[config.mk]
export PLATFORM = asap7
export DESIGN_NAME = keypad_digit_encoder
export DESIGN_NICKNAME = d
export VERILOG_FILES = /design/src/rtl/keypad_digit_encoder.sv
export SDC_FILE = /design/constraint.sdc
export NUM_CORES = 1
export LEC_CHECK = 0
export ABC_AREA = 1
export BUFFER_PORTS_ARGS = -buffer_cell BUFx3_ASAP7_75t_R
export CORE_ASPECT_RATIO = 0.6
export CORE_MARGIN = 1
export CORE_UTILIZATION = 55
export CORNER = TC
export DETAILED_ROUTE_END_ITERATION = 6
export PLACE_DENSITY = 0.75
export SYNTH_ARGS = -nofsm -noshare
export SYNTH_HDL_FRONTEND = slang
export SYNTH_SLANG_ARGS = --single-unit
[constraint.sdc]
# times in ps, capacitances in fF
create_clock -name clk -period 300 [get_ports clk]
set_clock_uncertainty 10 [all_clocks]
set_input_delay 45 -clock clk [delete_from_list [all_inputs] [get_ports clk]]
set_output_delay 45 -clock clk [all_outputs]
set_load 0.5 [all_outputs]
[src/rtl/keypad_digit_encoder.sv]
// keypad_digit_encoder: scans a 4x4 active-low matrix keypad, debounces it and emits one hex digit per new keypress.
// Latency: 2-cycle pin synchroniser; load rises the cycle after the DEBOUNCE_SAMPLES-th matching sample strobe.
// Backpressure: none; load is a one-cycle strobe, digit holds until the next accepted key.
//
// Ports:
//   clk      system clock
//   reset    asynchronous active-low reset
//   cols     keypad columns, pulled up, low = key closed on the driven row (asynchronous to clk)
//   rows     keypad row drive, active-low, exactly one row low at any time
//   digit    hex code of the last accepted key
//   load     one-cycle pulse when digit updates
//   instrEn  high while the accepted key is held, until its release is debounced
module keypad_digit_encoder #(
    parameter int SCAN_DIV         = 4096,
    parameter int DEBOUNCE_SAMPLES = 4
) (
    input  logic       clk,
    input  logic       reset,
    input  logic [3:0] cols,
    output logic [3:0] rows,
    output logic [3:0] digit,
    output logic       load,
    output logic       instrEn
);

    localparam int DIV_W = $clog2(SCAN_DIV);
    localparam int CNT_W = $clog2(DEBOUNCE_SAMPLES + 1);
    localparam logic [DIV_W-1:0] DIV_LAST = DIV_W'(SCAN_DIV - 1);
    localparam logic [CNT_W-1:0] CNT_DONE = CNT_W'(DEBOUNCE_SAMPLES);

    typedef enum logic [1:0] {
        SCAN,
        DEBOUNCE,
        HELD
    } state_t;

    // Row/column position to hex code, laid out as printed on the keypad.
    function automatic logic [3:0] key_map(input logic [1:0] r, input logic [1:0] c);
        logic [3:0] k;
        k = 4'h0;
        case ({r, c})
            4'h0: k = 4'h1;
            4'h1: k = 4'h2;
            4'h2: k = 4'h3;
            4'h3: k = 4'hA;
            4'h4: k = 4'h4;
            4'h5: k = 4'h5;
            4'h6: k = 4'h6;
            4'h7: k = 4'hB;
            4'h8: k = 4'h7;
            4'h9: k = 4'h8;
            4'hA: k = 4'h9;
            4'hB: k = 4'hC;
            4'hC: k = 4'hE;
            4'hD: k = 4'h0;
            4'hE: k = 4'hF;
            4'hF: k = 4'hD;
            default: k = 4'h0;
        endcase
        return k;
    endfunction

    // Registered state
    logic [3:0]       cols_meta;
    logic [3:0]       cols_sync;
    logic [DIV_W-1:0] div_cnt;
    state_t           state;
    logic [1:0]       row_idx;
    logic [1:0]       cand_col;
    logic [CNT_W-1:0] match_cnt;
    logic [CNT_W-1:0] rel_cnt;

    // Next-state values
    state_t           state_nxt;
    logic [1:0]       row_nxt;
    logic [1:0]       cand_nxt;
    logic [CNT_W-1:0] match_nxt;
    logic [CNT_W-1:0] rel_nxt;
    logic [3:0]       digit_nxt;
    logic             load_nxt;
    logic             instr_nxt;

    logic             strobe;
    logic             is_none;
    logic             is_single;
    logic [1:0]       single_col;
    logic [CNT_W-1:0] match_inc;
    logic [CNT_W-1:0] rel_inc;
    logic             take;

    assign strobe    = (div_cnt == DIV_LAST);
    assign rows      = ~(4'b0001 << row_idx);
    // match_cnt is kept at zero while scanning, so the same increment
    // serves the first sample in SCAN and the follow-ups in DEBOUNCE.
    assign match_inc = match_cnt + CNT_W'(1);
    assign rel_inc   = rel_cnt + CNT_W'(1);

    // Classify the synchronised column sample: none, exactly one, or several low.
    always_comb begin
        is_none    = (cols_sync == 4'b1111);
        is_single  = 1'b0;
        single_col = 2'd0;
        case (cols_sync)
            4'b1110: begin is_single = 1'b1; single_col = 2'd0; end
            4'b1101: begin is_single = 1'b1; single_col = 2'd1; end
            4'b1011: begin is_single = 1'b1; single_col = 2'd2; end
            4'b0111: begin is_single = 1'b1; single_col = 2'd3; end
            default: begin is_single = 1'b0; single_col = 2'd0; end
        endcase
    end

    always_comb begin
        state_nxt = state;
        row_nxt   = row_idx;
        cand_nxt  = cand_col;
        match_nxt = match_cnt;
        rel_nxt   = rel_cnt;
        digit_nxt = digit;
        load_nxt  = 1'b0;
        instr_nxt = instrEn;
        take      = 1'b0;

        if (strobe) begin
            case (state)
                SCAN: begin
                    if (is_single) begin
                        cand_nxt = single_col;
                        if (match_inc == CNT_DONE) begin
                            take = 1'b1;
                        end else begin
                            match_nxt = match_inc;
                            state_nxt = DEBOUNCE;
                        end
                    end else begin
                        row_nxt = row_idx + 2'd1;
                    end
                end
                DEBOUNCE: begin
                    if (is_single && (single_col == cand_col)) begin
                        if (match_inc == CNT_DONE) begin
                            take = 1'b1;
                        end else begin
                            match_nxt = match_inc;
                        end
                    end else begin
                        // Bounce or chord during debounce: abandon and keep scanning.
                        state_nxt = SCAN;
                        match_nxt = '0;
                        row_nxt   = row_idx + 2'd1;
                    end
                end
                HELD: begin
                    // Only a clean all-high run counts towards release, so any
                    // extra key pressed while held just holds off the release.
                    if (is_none) begin
                        if (rel_inc == CNT_DONE) begin
                            state_nxt = SCAN;
                            rel_nxt   = '0;
                            instr_nxt = 1'b0;
                        end else begin
                            rel_nxt = rel_inc;
                        end
                    end else begin
                        rel_nxt = '0;
                    end
                end
                default: begin
                    state_nxt = SCAN;
                end
            endcase
        end

        if (take) begin
            // Rows are frozen since the first sample, so row_idx is the candidate row.
            digit_nxt = key_map(row_idx, single_col);
            load_nxt  = 1'b1;
            instr_nxt = 1'b1;
            state_nxt = HELD;
            match_nxt = '0;
            rel_nxt   = '0;
        end
    end

    always_ff @(posedge clk or negedge reset) begin
        if (!reset) begin
            cols_meta <= 4'b1111;
            cols_sync <= 4'b1111;
            div_cnt   <= '0;
            state     <= SCAN;
            row_idx   <= 2'd0;
            cand_col  <= 2'd0;
            match_cnt <= '0;
            rel_cnt   <= '0;
            digit     <= 4'h0;
            load      <= 1'b0;
            instrEn   <= 1'b0;
        end else begin
            cols_meta <= cols;
            cols_sync <= cols_meta;
            div_cnt   <= strobe ? '0 : div_cnt + DIV_W'(1);
            state     <= state_nxt;
            row_idx   <= row_nxt;
            cand_col  <= cand_nxt;
            match_cnt <= match_nxt;
            rel_cnt   <= rel_nxt;
            digit     <= digit_nxt;
            load      <= load_nxt;
            instrEn   <= instr_nxt;
        end
    end

endmodule

==> flow_summary.yaml, run 1 <==
run_status:
  status: "complete, but fails checks"
  failed_checks: "negative setup slack"
detailed_routing:
  m2Wirelength_microns: 248
  drt_iter0_markers: 21
  drt_wl_total_microns: 570
  wl_per_cell_microns: 1.47
  wl_m4_microns: 46
  antenna_left: 0
  via_per_inst: 5.69
  wl_m3_microns: 267
  drt_first_pass_iters: 3
  vias: 2202
  top_layer_used: "M5"
  drcViolationCount: 0
critical_path:
  reg2reg_depth: 11
  cp_max_fo: 5
  rr_startpoint: "cols_sync[2]"
  worst_r2r_endpoint: "digit[1]"
  setup.worst_path.start_class: "register"
  cp-end-kind: "register"
  worstPathArrival_ps: 358
  worst-r2r-setup-slack_ps: -31
  cp.required_ps: 327
  crit_type: "reg2reg"
timing:
  setup_ws_ps: -31.1
  final_hold_viol_count: 0
  slew_violations: 0
  hold_ws_ps: 8.07
  period_needed_ps: 331
  setup_viol: 18
  max_freq_mhz: 3020
  final.period_utilization_pct: 110
  rsz0062_at_grt: "true"
  worst_slew_pin_slew_ps: 126
  maxSlewHeadroom_pct: 60.7
final_layout:
  multiInputGateArea_sq_um: 16.9
  drive_gt1_share_pct: 40.0
  regArea_sq_um: 14.4
  n_antenna_cell: 0
  num-nets-final: 351
  area_growth_syn_to_layout_pct: 31.0
  fill_cells: 275
synth:
  synth_area_leaders: "DFFASRHQNx1 (43%), NAND2x1 (6.8%), NOR2x1 (6.1%)"
  yosysSeqAreaShare_pct: 43.4
  ys_ff_latch: 38
  synthesis.area_sq_um: 33.2
  ys_warn_count: 1
  yosys.area.top_type: "DFFASRHQNx1"
  netlist_instances: 231
  synth.distinct_cells: 33
  netlist.area_leader.share_pct: 43.4
  syn_area_per_cell_sq_um: 0.144
grt:
  grt_max_degree: 39
  grtUsageTotal_pct: 7.49
  grt-ovfl-total: 0
  grt_first_pass_wirelength_microns: 948
  grt_pass1_vias: 2108
floorplanning:
  rows: 21
  io-pin-count: 16
  start_util_pct: 58.6
  core_sq_um: 56.6
  dieArea_sq_um: 96.5
  die_h_microns: 8.02
  die_w_microns: 12.0
worst_hold_path:
  hp-class: "in2async"
placed_design:
  io_buffers: 15
  dp_hpwl_microns: 445
  place.gp.congestion: 0.533
power_and_ir_drop:
  irDropWorstVdd_v: 0.00282
  power_leakage_nw: 39.1
  p_per_area_mw_per_mm2: 5090
  totalPowerFinal_uw: 221
cts:
  cts_buffers: 5
  clock_latency_ps: 53
  cts.sinks: 38
  htreeDepth: 2
  cts_tree: "done"
  clk_path_buf_depth: 2
  clk_pin_slew_ps: 36
  clock-root-buffer: "BUFx2"
flow_run:
  maxCapViolCount: 0
cell families (layout without fill, tap and decap cells):
group,Yosys count,after routing,share of synthesized area (%)
XOR/XNOR,12,12,5.84
flip-flops,38,38,43.4
other,1,38,0.132
AO/OA/AOI/OAI,44,44,14.7
AND/OR/NAND/NOR,89,89,28.8
buffers and inverters,47,124,7.16
area by class of cell:
type                            instances  share of cell area (%)
Clock buffer                            7                    1.78
Timing Repair Buffer                   73                    14.8
Inverter                               44                    4.93
Tie cell                               38                    3.82
Multi-Input combinational cell        145                    38.8
Tap cell                               42                    2.82
Sequential cell                        38                    33.1
power breakdown:
part	leakage (nW)	switching [mW]	total (mW)	internal, mW
Combinational	32.3	0.0200	0.0346	0.0146
Sequential	5.87	0.00146	0.0946	0.0931
Clock	0.955	0.0473	0.0922	0.0449
Total	39.1	0.0688	0.221	0.153
state kept, by name (all words and copies together), names as in the netlist:
register and cells:
cand_col 2, cols_meta 4, cols_sync 4, digit 4, div_cnt 12, instrEn 1, load 1, match_cnt 3
rel_cnt 3, row_idx 2, state 2
critical path, stage by stage (launching register included):
cell and delay, ps:
DFFASRHQNx1 83, NOR2x2 25, INVx3 14, NOR2x2 17, INVx5 14, NAND3x2 14, OAI21x1 29, NOR2x2 22
NAND2x2 24, BUFx6f 24, AND2x2 21, AO21x2 15
Yosys cell counts:
| master | count |
|---|---|
| XOR2x1 | 1 |
| NOR2x1 | 23 |
| OR3x1 | 3 |
| AO21x2 | 4 |
| BUFx2 | 2 |
| NOR2x2 | 5 |
| AOI211x1 | 1 |
| NOR3x1 | 4 |
| AO21x1 | 8 |
| OAI22x1 | 2 |
| NAND2x2 | 4 |
| INVx4 | 1 |
| NAND3x1 | 7 |
| XOR2x2 | 10 |
| NAND3x2 | 2 |
| AND3x1 | 2 |
| BUFx6f | 1 |
| AO22x1 | 2 |
| INVx1 | 39 |
| AOI21x1 | 8 |
| AND4x1 | 1 |
| OR4x1 | 1 |
| XNOR2x2 | 1 |
| INVx3 | 1 |
| INVx2 | 2 |
| NAND2x1 | 26 |
| OA21x2 | 6 |
| OA211x2 | 1 |
| OAI21x1 | 12 |
| TIEHIx1 | 1 |
| DFFASRHQNx1 | 38 |
| INVx5 | 1 |
| AND2x2 | 11 |
cells in the final DEF (no fill, tap or decap), types with 2 or more instances in the layout:
master and n:
AND2x2 9, AND2x4 2, AND3x1 2, AO21x1 8, AO21x2 4, AO22x1 2
AOI21x1 8, BUFx10 2, BUFx2 14, BUFx3 61, BUFx6f 3, DFFASRHQNx1 38
INVx1 35, INVx2 6, NAND2x1 22, NAND2x2 8, NAND3x1 6, NAND3x2 3
NOR2x1 23, NOR2x2 5, NOR3x1 4, OA21x2 6, OAI21x1 12, OAI22x1 2
OR3x1 3, TIEHIx1 38, XOR2x2 10
worst max path at each step:
stage                             from         end  slack, ps
after floorplan           cols_sync[2]  rel_cnt[1]        -34
after global placement    cols_sync[2]    state[1]        -24
after detailed placement  cols_sync[2]    state[1]        -29
after CTS                 cols_sync[3]    digit[3]        -29
after global routing      cols_sync[3]    state[0]        -44
final                     cols_sync[2]    digit[1]        -31
stage by stage:
step	setup slack (ps)	instance area [sq um]	instances	TNS, ps	utilization (%)
4_1_cts	-29.4	42.9	383	-397	75.7
6_report	-31.1	43.5	387	-413	76.8
5_1_grt	-44.1	43.5	387	-619	76.8
3_3_place_gp	-23.9	41.0	365	-243	72.3
2_1_floorplan	-33.9	34.9	268	-337	-
3_5_place_dp	-28.7	41.0	365	-324	72.3
layer usage:
| layer | up-vias | GRT usage, % |
|---|---|---|
| M7 | - | 0 |
| M6 | 0 | 0 |
| M5 | 0 | 1.63 |
| M4 | 7 | 2.39 |
| M3 | 83 | 14.0 |
| M2 | 1210 | 18.9 |
| M1 | 902 | - |
repair_timing:
item / 4_1_cts / 5_1_grt
hold endpoints to repair: 34 / 0
pin swaps: 19 / 15
gates resized for setup: 6 / 5
setup buffers: 1 / 4
gates cloned: 1 / 0
setup endpoints to repair: 17 / 18
hold buffers: 9 / 0
No activity file was read; power rests on OpenSTA's default activity.
==> inputs of run 2 (changes only) <==
--- a/config.mk
+++ b/config.mk
@@ -9,10 +9,11 @@
 export BUFFER_PORTS_ARGS = -buffer_cell BUFx3_ASAP7_75t_R
 export CORE_ASPECT_RATIO = 0.6
 export CORE_MARGIN = 1
-export CORE_UTILIZATION = 55
+export CORE_UTILIZATION = 30
 export CORNER = TC
 export DETAILED_ROUTE_END_ITERATION = 6
-export PLACE_DENSITY = 0.75
+export PLACE_DENSITY = 0.46
+export REMOVE_ABC_BUFFERS = 1
 export SYNTH_ARGS = -nofsm -noshare
 export SYNTH_HDL_FRONTEND = slang
 export SYNTH_SLANG_ARGS = --single-unit
==> flow_summary.yaml, run 2 (synthesis results as in run 1) <==
critical_path:
  cp_max_fo: 8
  rr_startpoint: "cols_sync[2]"
  endpoint: "digit[2]"
  worst-r2r-setup-slack_ps: -25
  cp-end-kind: "register"
  crit_start: "cols_sync[2]"
  reg2reg_depth: 9
  setup.worst_path.start_class: "register"
  worstPathArrival_ps: 356
  cp.required_ps: 330
  worst_r2r_endpoint: "digit[2]"
  crit_type: "reg2reg"
timing:
  final_hold_viol_count: 0
  max_freq_mhz: 3070
  period_needed_ps: 325
  totalNegativeSetupSlack_ps: -288
  rsz0062_at_grt: "true"
  hold_ws_ps: 10.7
  setup_ws_ps: -25.5
  final.period_utilization_pct: 108
  slew_violations: 0
  setup_viol: 15
  maxSlewHeadroom_pct: 59.7
  worst_slew_pin_slew_ps: 129
final_layout:
  top_register: "div_cnt"
  final_util_pct: 41.9
  num-nets-final: 355
  final_cell_mix: "BUFx3 (63), DFFASRHQNx1 (38), TIEHIx1 (38), INVx1 (37), NAND2x1 (25)"
  drive_gt1_share_pct: 40.1
  largest_reg_flops: 12
  area_growth_syn_to_layout_pct: 34.0
  stdcell_count: 407
  n_antenna_cell: 0
  final_common_cell: "BUFx3"
flow_run:
  maxCapViolCount: 0
floorplanning:
  core_sq_um: 106
  start_util_pct: 31.3
  io-pin-count: 16
  die_h_microns: 10.2
  rows: 29
  dieArea_sq_um: 158
  die_w_microns: 15.6
grt:
  grt_first_pass_wirelength_microns: 922
  grt-ovfl-total: 0
  grtUsageTotal_pct: 4.63
  grt_pass1_vias: 2056
  grt_max_degree: 39
detailed_routing:
  drcViolationCount: 0
  via_per_inst: 5.29
  vias: 2152
  drt_iter0_markers: 54
  drt_wl_total_microns: 527
  wl_per_cell_microns: 1.29
  antenna_left: 0
  drt_first_pass_iters: 3
power_and_ir_drop:
  power_leakage_nw: 40.4
  p_per_area_mw_per_mm2: 4770
  irDropWorstVdd_v: 0.00173
  totalPowerFinal_uw: 212
worst_hold_path:
  hp-class: "in2reg"
cts:
  cts_tree: "done"
  htreeDepth: 2
  clk_pin_slew_ps: 22
  clock-root-buffer: "BUFx4"
  clk_path_buf_depth: 2
  clock_latency_ps: 56
  cts.sinks: 38
  cts_buffers: 5
placed_design:
  place.gp.congestion: 0.517
  io_buffers: 15
  placed_cells: 386
  dp_hpwl_microns: 425
run_status:
  status: "complete, but fails checks"
  failed_checks: "negative setup slack"
-- run 2: cell count changes in the layout (fill, tap and decap cells not counted), moves of 3 or more --
cell,delta
NAND2x2,-3
BUFx2,-3
NAND2x1,+3
BUFx4,+5
-- run 2: metal layers --
metal / vias up / routed length, microns / share of wire (%) / track usage (%)
M4: 9 / 34 / 6.5 / 2.09
M6: 0 / 0 / 0 / 0
M5: 0 / 9 / 1.7 / 1.14
M7: - / 0 / 0 / 0
M2: 1197 / 274 / 52 / 11.8
M1: 907 / - / - / -
M3: 39 / 209 / 40 / 7.68
-- run 2: timing repair --
action                                 4_1_cts  5_1_grt
gates cloned                                 0        0
pin swaps                                   17        8
gates resized for setup                      9        2
setup endpoints to repair                   17       18
hold buffers                                 9        0
setup buffers                                3        3
endpoints found under the hold margin       34        0
-- run 2: metrics by stage --
stage,worst slack (ps),area (sq um)
after floorplan,-57.7,34.5
after global placement,-30.8,41.9
after detailed placement,-31.4,41.9
after CTS,-25.6,44.2
after global routing,-38.0,44.5
final,-25.5,44.5
-- run 2: layout make-up --
class / count / area (sq um)
Tie cell: 38 / 1.66
Multi-Input combinational cell: 145 / 17.1
Sequential cell: 38 / 14.4
Tap cell: 58 / 1.69
Fill cell: 547 / 61.6
Clock buffer: 7 / 0.656
Inverter: 44 / 2.11
Timing Repair Buffer: 77 / 6.90
-- run 2: worst max-delay path, stage by stage, from the launching register on --
cell	delay, ps
DFFASRHQNx1	79
XOR2x2	49
NAND2x2	16
XOR2x1	31
NAND2x2	18
OAI21x1	20
NAND2x2	24
BUFx6f	26
AND2x4	20
AO21x2	15
-- run 2: where the power goes --
group	total [mW]	switching (mW)	internal [mW]	leakage, nW
logic	0.0339	0.0195	0.0143	33.8
clock network	0.0835	0.0467	0.0368	0.733
registers	0.0952	0.00159	0.0936	5.87
total	0.212	0.0678	0.145	40.4
-- run 2: worst min path at each step --
stage / start / end / cells after the start
after floorplan: reset / cols_meta[0] / 0
after global placement: cols_meta[3] / cols_sync[3] / 1
after detailed placement: cols_meta[2] / cols_sync[2] / 1
after CTS: cols[3] / cols_meta[3] / 3
after global routing: cols[2] / cols_meta[2] / 3
final: cols[3] / cols_meta[3] / 3
==> inputs of run 3 (changes only) <==
--- a/config.mk
+++ b/config.mk
@@ -13,7 +13,6 @@
 export CORNER = TC
 export DETAILED_ROUTE_END_ITERATION = 6
 export PLACE_DENSITY = 0.46
-export REMOVE_ABC_BUFFERS = 1
 export SYNTH_ARGS = -nofsm -noshare
 export SYNTH_HDL_FRONTEND = slang
 export SYNTH_SLANG_ARGS = --single-unit
==> flow_summary.yaml, run 3 (synthesis results as in run 1) <==
run_status:
  status: "complete, but fails checks"
  failed_checks: "negative setup slack"
timing:
  max_freq_mhz: 3040
  final.period_utilization_pct: 110
  totalNegativeSetupSlack_ps: -340
  setup_viol: 17
  maxSlewHeadroom_pct: 60.0
  final_hold_viol_count: 0
  period_needed_ps: 329
  setup_ws_ps: -28.7
  slew_violations: 0
  rsz0062_at_grt: "true"
  worst_slew_pin_slew_ps: 128
final_layout:
  final_cell_mix: "BUFx3 (63), DFFASRHQNx1 (38), TIEHIx1 (38), INVx1 (37), NAND2x1 (24)"
  num-nets-final: 354
  top_register: "div_cnt"
  area_growth_syn_to_layout_pct: 33.7
  multiInputGateArea_sq_um: 16.8
  drive_gt1_share_pct: 39.5
  fill_cells: 521
  fin_area_sq_um: 44.4
  regArea_sq_um: 14.4
  final_common_cell: "BUFx3"
  largest_reg_flops: 12
  n_antenna_cell: 0
  stdcell_count: 407
grt:
  grt-ovfl-total: 0
  grt_max_degree: 39
  grt_pass1_vias: 1988
  grt_first_pass_wirelength_microns: 954
  grtUsageTotal_pct: 4.77
critical_path:
  cp-end-kind: "register"
  setup.worst_path.start_class: "register"
  cp_max_fo: 5
  worstPathArrival_ps: 359
  cp.required_ps: 330
  crit_type: "reg2reg"
detailed_routing:
  vias: 2237
  drt_wl_total_microns: 572
  wl_m3_microns: 222
  drt_first_pass_iters: 2
  drcViolationCount: 0
  top_layer_used: "M5"
  m2Wirelength_microns: 305
  via_per_inst: 5.50
  antenna_left: 0
  wl_per_cell_microns: 1.41
  wl_m4_microns: 35
  drt_iter0_markers: 17
cts:
  clk_pin_slew_ps: 24
  clock_latency_ps: 56
  htreeDepth: 2
  cts_buffers: 5
  clock-root-buffer: "BUFx4"
  clk_path_buf_depth: 2
  cts_tree: "done"
  cts.sinks: 38
power_and_ir_drop:
  p_per_area_mw_per_mm2: 5350
  power_leakage_nw: 40.2
  irDropWorstVdd_v: 0.00247
  totalPowerFinal_uw: 237
floorplanning:
  die_h_microns: 10.2
  dieArea_sq_um: 158
  die_w_microns: 15.6
  core_sq_um: 106
  rows: 29
  io-pin-count: 16
  start_util_pct: 31.3
placed_design:
  dp_hpwl_microns: 431
  post_dp_cell_area_sq_um: 41.9
  placed_cells: 385
  io_buffers: 15
  place.gp.congestion: 0.529
  place_ws_ps: -30.2
worst_hold_path:
  hp-class: "in2async"
flow_run:
  maxCapViolCount: 0
[run 3: what timing repair did]
item	CTS	global route
setup buffers	3	1
setup endpoints to repair	17	18
gates cloned	1	0
pin swaps	18	11
hold endpoints to repair	34	0
hold buffers	9	0
gates resized for setup	7	2
[run 3: per-stage QoR]
| step | hold WS [ps] | util, % |
|---|---|---|
| CTS | 7.82 | 41.7 |
| detailed placement | 37.3 | 39.5 |
| floorplan | 8.33 | - |
| finish | 8.76 | 41.8 |
| global route | 4.89 | 41.8 |
| global placement | 36.9 | 39.5 |
[run 3: path summary, 6_finish.rpt]
| kind | from | to | slack, ps | cells past startpoint |
|---|---|---|---|---|
| worst min register to register | cols_meta[3] | cols_sync[3] | 36 | 1 |
| max in group asynchronous | reset | cols_sync[0] | 211 | 2 |
| worst max-delay path | cols_sync[2] | digit[0] | -29 | 9 |
| min in group clk | cols[2] | cols_meta[2] | 9 | 3 |
| worst min-delay path | reset | rel_cnt[0] | 9 | 2 |
| worst max register to register | cols_sync[2] | digit[0] | -29 | 9 |
[run 3: power breakdown]
part           internal (mW)  switching, mW  leakage, nW
Clock                 0.0584         0.0500         1.21
Sequential            0.0935        0.00158         5.87
Combinational         0.0146         0.0193         33.1
Total                  0.166         0.0709         40.2
[run 3: area by class of cell]
type | count | area share, %
Inverter | 44 | 4.76
Tap cell | 58 | 3.81
Sequential cell | 38 | 32.4
Multi-Input combinational cell | 145 | 37.9
Tie cell | 38 | 3.74
Timing Repair Buffer | 76 | 15.2
Clock buffer | 8 | 2.17
[run 3: critical path, cell delays in order (launching register included)]
cell and delay, ps:
DFFASRHQNx1 80, XOR2x2 50, NAND2x2 17, XOR2x1 31
NAND2x2 19, OAI21x1 17, NAND2x2 25, BUFx6f 25
AND2x4 20, AO21x2 15
[run 3: metal layers]
| metal | global-route usage [%] | vias to the layer above |
|---|---|---|
| M4 | 2.04 | 10 |
| M1 | - | 907 |
| M5 | 0.896 | 0 |
| M3 | 7.37 | 63 |
| M7 | 0 | - |
| M2 | 13.1 | 1257 |
| M6 | 0 | 0 |
